<file path="src/rtl/log_mult_arbiter_if.sv">
// log_mult_arbiter_if: request, multiplier and result signals of the shared log multiplier arbiter
interface log_mult_arbiter_if #(
  parameter int NUM_REQ = 4,
  parameter int WIDTH = 8,
  parameter int ID_W = 2
);
  logic [NUM_REQ-1:0] req_valid;
  logic [NUM_REQ-1:0] req_ready;
  logic [NUM_REQ*WIDTH-1:0] req_a;
  logic [NUM_REQ*WIDTH-1:0] req_b;
  logic [WIDTH-1:0] mult_a;
  logic [WIDTH-1:0] mult_b;
  logic [2*WIDTH-1:0] mult_result;
  logic out_valid;
  logic out_ready;
  logic [2*WIDTH-1:0] out_result;
  logic [ID_W-1:0] out_id;
  modport master (
    output req_valid, req_a, req_b, mult_result, out_ready,
    input req_ready, mult_a, mult_b, out_valid, out_result, out_id
  );
  modport slave (
    input req_valid, req_a, req_b, mult_result, out_ready,
    output req_ready, mult_a, mult_b, out_valid, out_result, out_id
  );
endinterface

</file>
<file path="src/rtl/log_mult_arbiter.sv">
// log_mult_arbiter: round-robin sharing of one external log multiplier with zero-operand bypass
module log_mult_arbiter #(
  parameter int NUM_REQ = 4,
  parameter int WIDTH = 8,
  parameter int ID_W = 2
) (
  input logic clk,
  input logic rst,
  log_mult_arbiter_if.slave bus
);
  typedef enum logic [1:0] {IDLE, CALC, OUT} state_t;
  state_t state, state_n;
  logic [ID_W-1:0] rr_ptr, gnt_id, gnt, out_id;
  logic [WIDTH-1:0] op_a, op_b;
  logic [2*WIDTH-1:0] out_result;
  logic out_valid, found;
  // descending scan so the requester closest to rr_ptr is written last and wins
  always_comb begin
    found = 1'b0;
    gnt = '0;
    for (int k = NUM_REQ - 1; k >= 0; k--) begin
      if (bus.req_valid[(int'(rr_ptr) + k) % NUM_REQ]) begin
        found = 1'b1;
        gnt = ID_W'((int'(rr_ptr) + k) % NUM_REQ);
      end
    end
  end
  always_comb begin
    state_n = state;
    state_n = state == IDLE ? (found ? CALC : IDLE) :
              state == CALC ? OUT :
              (bus.out_ready ? IDLE : OUT);
  end
  always_ff @(posedge clk or posedge rst) begin
    if (rst) begin
      state <= IDLE;
      rr_ptr <= '0;
      gnt_id <= '0;
      op_a <= '0;
      op_b <= '0;
      out_result <= '0;
      out_id <= '0;
      out_valid <= 1'b0;
    end else begin
      state <= state_n;
      if (state == IDLE && found) begin
        op_a <= bus.req_a[gnt*WIDTH +: WIDTH];
        op_b <= bus.req_b[gnt*WIDTH +: WIDTH];
        gnt_id <= gnt;
      end
      if (state == CALC) begin
        out_result <= (op_a == '0 || op_b == '0) ? '0 : bus.mult_result;
        out_id <= gnt_id;
        out_valid <= 1'b1;
      end
      if (state == OUT && bus.out_ready) begin
        out_valid <= 1'b0;
        rr_ptr <= (gnt_id == ID_W'(NUM_REQ - 1)) ? '0 : gnt_id + 1'b1;
      end
    end
  end
  assign bus.req_ready = (state == IDLE && found) ? NUM_REQ'(1) << gnt : '0;
  assign bus.mult_a = op_a;
  assign bus.mult_b = op_b;
  assign bus.out_valid = out_valid;
  assign bus.out_result = out_result;
  assign bus.out_id = out_id;
endmodule
</file>
<file path="src/flat_wrapper.sv">
// flat-port wrapper written by rule: the top's interface ports become plain ports
module log_mult_arbiter_flat 
#(
  parameter int NUM_REQ = 4,
  parameter int WIDTH = 8,
  parameter int ID_W = 2
)
  (clk, rst, bus_req_valid, bus_req_a, bus_req_b, bus_mult_result, bus_out_ready, bus_req_ready, bus_mult_a, bus_mult_b, bus_out_valid, bus_out_result, bus_out_id);
  log_mult_arbiter_if #(.NUM_REQ(NUM_REQ), .WIDTH(WIDTH), .ID_W(ID_W)) bus_i ();
  input logic clk;
  input logic rst;
  input wire logic [$bits(bus_i.req_valid)-1:0] bus_req_valid;
  input wire logic [$bits(bus_i.req_a)-1:0] bus_req_a;
  input wire logic [$bits(bus_i.req_b)-1:0] bus_req_b;
  input wire logic [$bits(bus_i.mult_result)-1:0] bus_mult_result;
  input wire logic [$bits(bus_i.out_ready)-1:0] bus_out_ready;
  output wire logic [$bits(bus_i.req_ready)-1:0] bus_req_ready;
  output wire logic [$bits(bus_i.mult_a)-1:0] bus_mult_a;
  output wire logic [$bits(bus_i.mult_b)-1:0] bus_mult_b;
  output wire logic [$bits(bus_i.out_valid)-1:0] bus_out_valid;
  output wire logic [$bits(bus_i.out_result)-1:0] bus_out_result;
  output wire logic [$bits(bus_i.out_id)-1:0] bus_out_id;
  assign bus_i.req_valid = bus_req_valid;
  assign bus_i.req_a = bus_req_a;
  assign bus_i.req_b = bus_req_b;
  assign bus_i.mult_result = bus_mult_result;
  assign bus_i.out_ready = bus_out_ready;
  assign bus_req_ready = bus_i.req_ready;
  assign bus_mult_a = bus_i.mult_a;
  assign bus_mult_b = bus_i.mult_b;
  assign bus_out_valid = bus_i.out_valid;
  assign bus_out_result = bus_i.out_result;
  assign bus_out_id = bus_i.out_id;
  log_mult_arbiter #(.NUM_REQ(NUM_REQ), .WIDTH(WIDTH), .ID_W(ID_W)) u_core (.clk(clk), .rst(rst), .bus(bus_i));
endmodule
</file>
<file path="config.mk">
export PLATFORM = asap7
export DESIGN_NAME = log_mult_arbiter_flat
export DESIGN_NICKNAME = d
export VERILOG_FILES = /design/src/rtl/log_mult_arbiter_if.sv /design/src/rtl/log_mult_arbiter.sv /design/src/flat_wrapper.sv
export SDC_FILE = /design/constraint.sdc
export NUM_CORES = 1
export LEC_CHECK = 0
export BUFFER_PORTS_ARGS = -buffer_cell BUFx2_ASAP7_75t_R
export CELL_PAD_IN_SITES_DETAIL_PLACEMENT = 1
export CELL_PAD_IN_SITES_GLOBAL_PLACEMENT = 1
export CORE_ASPECT_RATIO = 1.25
export CORE_MARGIN = 1.2
export CORE_UTILIZATION = 28
export CORNER = WC
export DETAILED_ROUTE_END_ITERATION = 7
export HOLD_SLACK_MARGIN = 2.0
export PLACE_DENSITY = 0.62
export RECOVER_POWER = 100
export SLEW_MARGIN = 40
export SYNTH_ARGS = -nofsm -noshare
export SYNTH_HDL_FRONTEND = slang
export SYNTH_SLANG_ARGS = --single-unit
</file>
<file path="constraint.sdc">
# times in ps, capacitances in fF
create_clock -name clk -period 676 [get_ports clk]
set_input_delay 135.2 -clock clk [delete_from_list [all_inputs] [get_ports clk]]
set_output_delay 135.2 -clock clk [all_outputs]
set_load 10 [all_outputs]
</file>
==> flow_results.org, run 1 <==
** Outcome
- The run finished with clean final reports.

** Setup path
- For the worst flop-to-flop path, the logic depth is 6.
- The critical path runs through a total of 5 cells.
- Type of the worst setup path :: reg2out
- Reg2reg setup slack :: 140 ps
- Crit-path slowest cell :: DFFASRHQNx1
- Cells along the critical path :: INVx1 -> AO21x1 -> AO221x1 -> NOR2x1 -> BUFx2
- In this design, the stage delay of the slowest critical-path cell is 126 ps.
- Together, buffers and inverters on the worst path number 2.
- Startpoint types :: flip-flop
- Data on the critical path arrives at its endpoint at 484 ps.
- Maximum fanout encountered on the critical timing path :: 7
- At the worst endpoint, the required time is 541 ps.
- End of the worst register-to-register path :: u_core.bus.mult_a[2]
- The worst setup path is captured at an output port.
- In this run the critical register-to-register path is launched from u_core.rr_ptr[1].
- On the critical path the largest part of the delay comes from flip-flops.

** Detailed routing
- Length of the first detailed-routing pass in iterations :: 4
- Total length of routed M4 wires :: 108 um
- Detailed routing placed a total of around 450 um of wire on M3.
- Using the TritonRoute via totals, the vias-per-cell ratio works out to 5.945.
- Residual DRC count :: 0
- Post-DRT Antenna Nets :: 0
- The detailed router put a total of 385 um of wire on M2.
- Violation count after the first detailed-route iteration :: 116
- After detailed routing, the average wire length per cell comes to 2.024 um.
- After detailed routing, the total wire length is ~1000 um.
- Summing over every cut layer, the via total after detailed routing is 3002.

** STA
- In the final timing run, aggregate negative setup slack is 0 ps.
- Setup violations remaining at the end of the flow were counted as 0.
- The tightest hold path in the finished design has a slack of 76.48 ps.
- Timing-limited maximum frequency :: 1616 MHz
- Slew HR :: 5.807%
- Setup Skew :: 6.230 ps
- Max Transition Viols Final :: 0
- Count of final hold-check violations :: 0
- Final Cycle Share :: around nine tenths
- Setup repair after global routing left no endpoint under its margin.
- After layout, the minimum clock period comes to about 620 ps.
- For the pin with the worst max-slew slack, the measured transition is 301.4 ps.

** Global routing
- All-Layer GR Usage :: 6.273%
- The total overflow left after global routing is 0.
- Entering global routing, the biggest net connects 33 pins.
- The first global-routing pass estimated between 1500 and 2000 um of wire.
- Vias in the first global route :: ~3.0k

** Pwr
- Static Leakage :: 430.2 nW
- Maximum resistive drop on vdd :: 2.810 mV
- Psw :: 0.2051 mW
- Switching power as a share of total power :: between 40 and 50%
- Relative contribution of combinational cells to total power :: a little over three fifths
- Int Pwr :: 0.2090 mW
- Clock network fraction of design power :: 9.4%
- Share of power burned in registers :: 27.9%
- Power per Cell Area :: around 8400 mW/mm2

** Yosys
- The share of the Yosys chip area taken by registers is 41.45%.
- Post-Synthesis Cell Area :: 37.50 um2
- The cell count after synthesis came out at 264.
- The netlist uses 33 different library cells.
- DFFASRHQNx1 takes more of the synthesized area than any other cell.
- Of the post-synthesis cell area, the dominant cell type holds 41.45%.
- For this run, the number of Yosys warnings is 1.
- Ranking of synthesized cells by area :: DFFASRHQNx1, AO221x1, AND2x2
- Counting flops and latches in the post-synthesis netlist gives 41.
- Mean instance size in the synthesized netlist :: 0.1420 um2

** Floorplanning
- Top-Level Pins :: roughly 130
- Die footprint :: 195.6 um2
- Measured along the x axis, the die boundary spans 12.75 um.
- The initial utilization of the core area, before any placement, comes to 28.80%.
- After floorplanning, the core was sized to cover 130.2 um2.
- Number of standard-cell rows in the floorplan :: 47
- The floorplan step set the die height to about 15 um.

** Finish
- In the layout the commonest cells are BUFx2, INVx1, DFFASRHQNx1, TIEHIx1, AND2x2.
- Most frequent standard cell in the layout excluding fill and tap cells :: BUFx2
- Synth-to-Final Area Change :: 31.41%
- N_diodes :: 0
- In the final design database the tool counted 497 nets.
- Share of layout cells above drive strength 1 :: around half

** Clock tree
- Clock Sinks :: 41
- TritonCTS built the clock tree.
- The tree is rooted in a BUFx4.
- Number of buffers inserted during clock tree synthesis :: 5
- Clock latency on the worst-skew pair, taken at its later pin, is between 80 and 90 ps.
- H-tree depth :: 2
- Hold repair after CTS inserted 0 buffers.
- Buffers added to address setup during post-CTS repair amount to 0.
- Resized cells post-CTS :: 0
- Worst-path clk slew :: 38 ps
- The longest clock path from root to sink contains 2 buffers.

** Place
- The HPWL after detailed placement is ~860 um.
- Number of input and output port buffers inserted :: 125
- At the end of routability-driven placement, the weighted congestion stood at 0.5249.

** Hold path
- Start point of the worst hold path :: bus_mult_result[15]
- The tightest min-delay check is of the in2reg type.
- Hold EP :: u_core.bus.out_result[15]
- Worst Hold Path Cells :: 2

** Flow run
- Across the run, the number of max-cap violations was 0.
==> worst max-delay path by stage <==
stage	slack, ps	from	endpoint
floorplan	133	bus_req_valid[0]	bus_req_ready[0]
global placement	109	bus_req_valid[0]	bus_req_ready[1]
detailed placement	100	bus_req_valid[0]	bus_req_ready[1]
CTS	66	u_core.rr_ptr[1]	bus_req_ready[3]
global route	34	u_core.rr_ptr[1]	bus_req_ready[3]
finish	57	u_core.rr_ptr[1]	bus_req_ready[3]
==> flip-flops by register name, indices dropped and copies added, names as in the netlist <==
register,flops
u_core.bus.out_result,16
u_core.bus.mult_a,8
u_core.bus.mult_b,8
u_core.bus.out_id,2
u_core.gnt_id,2
u_core.rr_ptr,2
u_core.state,2
u_core.bus.out_valid,1
==> layer usage <==
| layer | vias up | track usage (%) |
|---|---|---|
| M1 | 1168 | - |
| M2 | 1583 | 13.26 |
| M3 | 187 | 11.64 |
| M4 | 60 | 2.961 |
| M5 | 2 | 3.041 |
| M6 | 2 | 0 |
| M7 | - | 0 |
==> cell families after synthesis <==
| group | Yosys count | share of synthesized area [%] |
|---|---|---|
| compound gates | 80 | 28.38 |
| simple gates | 62 | 15.32 |
| xor+xnor | 1 | 0.4277 |
| buf+inv | 79 | 14.31 |
| other cells | 1 | 0.1166 |
| flops | 41 | 41.45 |
==> cells in the mapped netlist <==
master,instances
AND2x2,36
AND3x1,3
AND4x1,3
AND4x2,1
AND5x1,1
AO21x1,6
AO221x1,23
AO221x2,10
AO22x1,16
AO31x2,1
AOI211x1,1
AOI21x1,1
AOI22x1,1
BUFx12f,1
BUFx2,21
BUFx3,1
BUFx5,3
BUFx6f,8
DFFASRHQNx1,41
INVx1,45
NAND2x1,3
NAND3x1,1
NOR2x1,6
NOR3x1,1
OA211x2,16
OA21x2,4
OAI21x1,1
OR2x2,1
OR3x1,3
OR4x1,1
OR4x2,2
TIEHIx1,1
XOR2x2,1
==> power groups by stage <==
| stage | combinational, mW | sequential (mW) | clock, mW |
|---|---|---|---|
| after floorplan | 0.250 | 0.114 | 0 |
| after global placement | 0.260 | 0.117 | 0 |
| after detailed placement | 0.263 | 0.117 | 0 |
| after CTS | 0.263 | 0.116 | 0.0400 |
| after global routing | 0.271 | 0.117 | 0.0415 |
| final | 0.260 | 0.116 | 0.0390 |
==> cell type report <==
cell class	count	area, um2
sequential	41	15.54
clock buffer	7	0.9185
inverter	45	1.968
timing repair buffer	133	9.696
multi-input combinational	143	16.53
tie	41	1.793
tap	94	2.741
clock inverter	1	0.08748
fill	860	80.92
==> metrics by stage <==
stage	power, mW	instance area (um2)	worst slack, ps	cells	util, %
after floorplan	0.3637	39.25	133.5	304	-
after global placement	0.3776	48.16	109.1	495	36.99
after detailed placement	0.3803	48.33	100.2	497	37.12
after CTS	0.4189	49.34	65.55	505	37.89
after global routing	0.4304	49.28	34.46	505	37.85
final	0.4145	49.28	57.07	505	37.85
(Power assumes the default switching activity.)
==> run 2: changes to the inputs <==
- RECOVER_POWER: 100 -> unset
==> run 2 against run 1 <==
- global-route usage stayed put
- core utilization is essentially flat
- combinational power barely moved
- critical path depth did not move
- critical endpoint unchanged
- largest cell class unchanged
==> flow_results.org, run 2 (synthesis results as in run 1) <==
** Place
- DP HPWL :: 856.6 um
- Summing all placed instances gives a cell area of slightly below 50 um2.
- The congestion estimate from routability-driven global placement came to 0.5249.
- Number of input and output port buffers inserted :: 125

** Clock tree
- H-tree depth :: 2
- Bufs on Longest Clock Path :: 2
- TritonCTS built the clock tree.
- Clock latency of the later-clocked register in the worst-skew pair :: 82 ps
- Clock Sinks :: 41
- Buffer cell driving the clock tree root :: BUFx4
- Worst-path clk slew :: 38 ps
- Number of buffers inserted during clock tree synthesis :: 5
- Resized cells post-CTS :: 0
- Post-CTS Repair Setup Buffers :: 0
- Post-CTS Hold Fix Bufs :: 0

** Hold path
- Tightest Hold Check Type :: in2reg

** Pwr
- Switching power as a share of total power :: 49.48%
- Share of power burned in registers :: around 28%
- Per report_power, the clock group accounts for under 10% of the total.
- For this design the ratio of total power to cell area is 8409 mW/mm2.
- Static Leakage :: between 400 and 500 nW
- Maximum resistive drop on vdd :: 2.812 mV
- In this run, the combinational gates consume 62.7% of the power.
- Psw :: about 0.2 mW
- Int Pwr :: 0.2092 mW

** Setup path
- Critical Path End Type :: output port
- Of all nets on the critical path, the largest fanout is 6.
- Cells along the critical path :: AND2x2 -> OR3x1 -> OR4x1 -> NOR2x1 -> BUFx2
- Maximum single-stage delay on the critical path :: approximately 130 ps
- Startpoint types :: flip-flop
- For this design, the slowest cell found on the critical path is DFFASRHQNx1.
- STA puts the critical path data arrival time at 475 ps.
- Required time reported for the critical path endpoint :: 541 ps
- Type of the worst setup path :: reg2out

** Finish
- Synth-to-Final Area Change :: 31.57%
- Register ranked first by flip-flop count :: u_core.bus.out_result
- N_diodes :: 0
- After routing the design area is approximately 49 um2.
- In the layout the commonest cells are BUFx2, INVx1, DFFASRHQNx1, TIEHIx1, AND2x2.
- Share of layout cells above drive strength 1 :: between 50% and 60%
- Flip-flop count of the largest register, all copies and words added :: 16
- Final Net Count :: 497
- Leaving out fill and tap cells, the most frequent cell in the layout is BUFx2.

** Detailed routing
- Residual DRC count :: 0
- The detail route stage leaves a number of antenna-violating nets equal to 0.
- Via count :: ~3.0k
- Using the TritonRoute via totals, the vias-per-cell ratio works out to 5.945.
- In this run, the number of DRC markers left after iteration 0 of detailed routing was 105.
- Total wire length after detailed routing :: 1022 um
- Length of the first detailed-routing pass in iterations :: 4
- Wirelength per Cell :: 2.024 um

** Floorplanning
- Core outline area :: 130.2 um2
- Die Span Y :: 15.34 um
- Die footprint :: 195.6 um2
- Top-Level Pins :: 126
- Number of standard-cell rows in the floorplan :: 47
- Once the floorplan was initialized, standard cells occupied just under 30% of the core.
- Die extent in x :: 12.75 um

** STA
- Setup Skew :: ~6.2 ps
- For the pin with the worst max-slew slack, the measured transition is 151.7 ps.
- Count of endpoints failing setup in the final report :: 0
- Setup repair after global routing left no endpoint under its margin.
- For the finished layout, the period the worst path requires is 610.7 ps.
- The number of pins exceeding their max-slew limit in the final report came to 0.
- The total count of hold-check failures in the final report is 0.
- Slew HR :: 52.60%
- After routing, the total negative slack on setup checks comes to 0 ps.
- The final critical path takes up about nine tenths of the cycle.
- For this run, the top clock speed supported by timing is around 1600 MHz.

** Global routing
- The first global-routing pass estimated 1556 um of wire.
- Pin count of the biggest net entering global routing :: 33
- Final global-route overflow total :: 0
- The number of global-route vias before repair is around 3.0k.
- Across every metal layer, demand over resource in global routing totals 6.273%.

** Flow run
- Max-cap violations in this run came to 0.

** Outcome
- Status :: finished, final reports clean
[run 2: cell count changes in the layout (fill, tap and decap cells not counted)]
cell / previous run / this run
INVx2: 0 / 2
BUFx3: 0 / 1
INVx1: 45 / 43
AO221x1: 24 / 23
BUFx2: 133 / 132
AO221x2: 9 / 10
[run 2: final timing paths]
| path | startpoint | end | slack (ps) | cells after the start |
|---|---|---|---|---|
| max in group asynchronous | rst | u_core.bus.mult_a[7] | 444 | 3 |
| worst max register to register | u_core.rr_ptr[1] | u_core.bus.mult_a[2] | 160 | 6 |
| worst min register to register | u_core.state[1] | u_core.state[1] | 96 | 1 |
| min in group asynchronous | rst | u_core.bus.out_result[12] | 83 | 2 |
| worst min-delay path | bus_mult_result[15] | u_core.bus.out_result[15] | 76 | 2 |
| worst max-delay path | u_core.rr_ptr[1] | bus_req_ready[3] | 65 | 5 |
[run 2: power groups by stage]
stage	combinational [mW]	sequential, mW	clock (mW)
global placement	0.260	0.117	0
finish	0.260	0.116	0.0390
detailed placement	0.263	0.117	0
CTS	0.263	0.116	0.0400
global route	0.272	0.117	0.0415
floorplan	0.250	0.114	0
[run 2: cell type report]
class | count | area, um2
multi-input combinational | 143 | 16.55
sequential | 41 | 15.54
timing repair buffer | 133 | 9.710
fill | 858 | 80.86
clock inverter | 1 | 0.08748
tap | 94 | 2.741
inverter | 45 | 1.997
clock buffer | 7 | 0.9185
tie | 41 | 1.793
[run 2: routing by layer]
layer | track usage, % | wire, um | vias up
M5 | 3.041 | 76 | 2
M6 | 0 | 0 | 2
M7 | 0 | 0 | -
M1 | - | - | 1168
M2 | 13.26 | 385 | 1583
M4 | 2.961 | 108 | 60
M3 | 11.64 | 451 | 187
[run 2: worst max-delay path: cells and delay by family, from the launching register on]
kind	cells	cell delay, ps
flip-flops	1	126
buffers and inverters	1	62
AND/OR/NAND/NOR	4	200
[run 2: metrics by stage]
| step | instances | setup slack (ps) | hold WS, ps | power (mW) | utilization [%] |
|---|---|---|---|---|---|
| global route | 505 | 50.71 | 70.75 | 0.4308 | 37.89 |
| floorplan | 304 | 133.5 | 89.52 | 0.3637 | - |
| finish | 505 | 65.35 | 76.48 | 0.4149 | 37.89 |
| detailed placement | 497 | 100.2 | 96.22 | 0.3803 | 37.12 |
| global placement | 495 | 109.1 | 97.90 | 0.3776 | 36.99 |
| CTS | 505 | 65.55 | 73.94 | 0.4189 | 37.89 |
==> run 3: changes to the inputs <==
- CTS_BUF_LIST: unset -> BUFx8_ASAP7_75t_R BUFx16f_ASAP7_75t_R
- clock period: 676 -> 772 ps (I/O delays scaled with it)
==> run 3 against run 2 <==
- design area rose by 0.71%
- critical path depth stayed put
- critical endpoint is now bus_req_ready[1]
- routed wire length is 2.8% lower
- clock power shrank 3%
- register-to-register slack improved by 110 ps
- global-route usage fell by 0.24 points
- sequential cell count unchanged
==> flow_results.org, run 3 (synthesis results as in run 1) <==
** Pwr
- IR analysis of the VDD net gives a maximum drop of 2.238 mV.
- In this run the power density over the cells is roughly 7400 mW/mm2.
- Share of power burned in registers :: 27.7%
- For this design the total switching power over the nets is 0.1791 mW.
- Switching power as a share of total power :: 48.94%
- Clock network fraction of design power :: 10.4%
- Static Leakage :: 439.9 nW
- Relative contribution of combinational cells to total power :: 61.9%
- Int Pwr :: 0.1864 mW
- After layout, the design draws a total of between 0.3 and 0.4 mW.

** Detailed routing
- Using the TritonRoute via totals, the vias-per-cell ratio works out to 6.061.
- The final route contains 3061 vias.
- Residual DRC count :: 0
- The count of nets left with antenna violations once routing finished came out at 0.
- After detailed routing, the average wire length per cell comes to 1.966 um.
- In this run, the number of DRC markers left after iteration 0 of detailed routing was roughly 110.
- The routed design has 993 um of wire.
- The first detailed-routing pass ran for 4 iterations.

** Place
- After legalization and detailed placement, the total HPWL measured 837.1 um.
- Number of input and output port buffers inserted :: 125
- At the end of routability-driven placement, the weighted congestion stood at 0.5235.
- Timing analysis after detailed placement gives a worst setup slack of 124.2 ps.

** STA
- Derived from the worst setup path, the maximum achievable clock frequency is 1495 MHz.
- After layout, the worst setup slack is approximately 100 ps.
- Count of endpoints failing setup in the final report :: 0
- Setup total negative slack on the finished layout was measured at 0 ps.
- Setup repair after global routing left no endpoint under its margin.
- Dividing the final minimum period by the clock period gives 86.63%.
- For the final database, setup skew stands at 3.852 ps.
- For the pin with the worst max-slew slack, the measured transition is 159.8 ps.
- The smallest clock period supported by the final layout is computed as about 670 ps.
- The number of pins exceeding their max-slew limit in the final report is 0.
- Headroom to the max-slew limit came out at 50.06%.
- The total count of hold-check failures in the final report is 0.
- Across all hold checks on the routed design, the worst slack comes to 96.37 ps.

** Setup path
- Startpoint types :: flip-flop
- The worst setup path is captured at an output port.
- STA puts the critical path data arrival time at 514 ps.
- Maximum fanout encountered on the critical timing path :: 34
- The number of cells on the worst reg-to-reg path is 6.
- Type of the worst setup path :: reg2out
- Required time reported for the critical path endpoint :: 618 ps

** Clock tree
- Clock-pin slew was measured on the worst setup and hold paths at 25 ps.
- For this design, the sink count on the clock tree is 41.
- Post-CTS Repair Setup Buffers :: 0
- Buffer cell driving the clock tree root :: BUFx8
- The H-tree was split into 2 levels.
- Counting the buffers created by CTS gives 5.
- Counting along the longest clock path gives a buffer depth of 2.
- After clock tree synthesis, the flow added hold-fix buffers numbering 0.
- TritonCTS built the clock tree.
- For the worst-skew pair, the clock arrives at the later sink with an insertion delay of 69 ps.
- Resized cells post-CTS :: 0

** Floorplanning
- Once the floorplan was initialized, standard cells occupied 28.80% of the core.
- Die extent in x :: 12.75 um
- Top-Level Pins :: 126
- Die Span Y :: 15.34 um
- The floorplan step defined a die boundary enclosing slightly below 200 um2.
- After floorplanning, the core was sized to cover between 100 and 150 um2.
- The floorplan has between 40 and 50 rows.

** Global routing
- Pin count of the biggest net entering global routing :: 35
- Final global-route overflow total :: 0
- Global routing used 6.032% of the available tracks across all layers.
- First-pass GRT wire length :: around 1500 um
- The number of global-route vias before repair came to about 3.0k.

** Finish
- Final Net Count :: just under 500
- Flip-flop count of the largest register, all copies and words added :: 16
- The area growth from synthesis to layout is 32.50%.
- In the layout the commonest cells are BUFx2, INVx1, DFFASRHQNx1, TIEHIx1, AND2x2.
- Cells with a size suffix above 1 make up 52.31% of the layout.
- 0 antenna diodes ended up in the layout.
- u_core.bus.out_result holds more flip-flops than any other register.
- Most frequent standard cell in the layout excluding fill and tap cells :: BUFx2

** Flow run
- Number of maximum-capacitance violations :: 0

** Hold path
- In this run the worst hold path is classified as reg2reg.
- Worst Hold Path Cells :: 1

** Outcome
- Status :: finished, final reports clean
run 3: cell count changes in the layout (fill, tap and decap cells not counted):
cell | previous run | this run
BUFx10 | 2 | 0
BUFx6f | 0 | 2
BUFx2 | 132 | 130
BUFx8 | 0 | 6
INVx3 | 0 | 1
BUFx4 | 5 | 0
run 3: routing by layer:
layer,global-route usage [%],vias up,wire length [um]
M1,-,1168,-
M3,11.34,219,445
M4,2.920,62,112
M6,0,0,0
M7,0,-,0
M5,2.496,0,61
M2,12.89,1612,373
run 3: worst paths after layout:
kind | from | slack [ps] | end
max in group asynchronous | rst | 528 | u_core.bus.mult_a[1]
max reg2reg | u_core.rr_ptr[1] | 270 | u_core.bus.mult_a[6]
max | u_core.rr_ptr[1] | 103 | bus_req_ready[1]
min in group asynchronous | rst | 104 | u_core.bus.out_result[12]
min reg2reg | u_core.state[1] | 96 | u_core.state[1]
min | u_core.state[1] | 96 | u_core.state[1]
run 3: worst max-delay path: stages (launching register included):
cell,delay (ps)
DFFASRHQNx1,119
INVx1,51
AO21x1,46
AO221x2,110
NOR2x1,44
BUFx2,64
run 3: final cells by class:
| class | instances | area, um2 |
|---|---|---|
| well taps | 94 | 2.741 |
| flip-flops and latches | 41 | 15.54 |
| tie cells | 41 | 1.793 |
| fillers | 839 | 80.51 |
| repair buffers | 133 | 9.856 |
| multi-input cells | 143 | 16.55 |
| inverters | 45 | 1.997 |
| clock inverters | 2 | 0.1604 |
| clock buffers | 6 | 1.050 |
run 3: power by group through the flow:
stage                     combinational [mW]  clock [mW]  sequential, mW
after detailed placement               0.228           0           0.103
final                                  0.227      0.0380           0.101
after CTS                              0.229      0.0389           0.102
after global placement                 0.226           0           0.102
after floorplan                        0.219           0          0.0997
after global routing                   0.237      0.0404           0.103
run 3: stage by stage:
stage          util (%)  instance area [um2]  std cells
6_report          38.16                49.69        505
4_1_cts           37.94                49.40        503
2_1_floorplan         -                39.25        304
3_5_place_dp      37.01                48.19        495
5_1_grt           38.16                49.69        505
3_3_place_gp      36.88                48.01        493
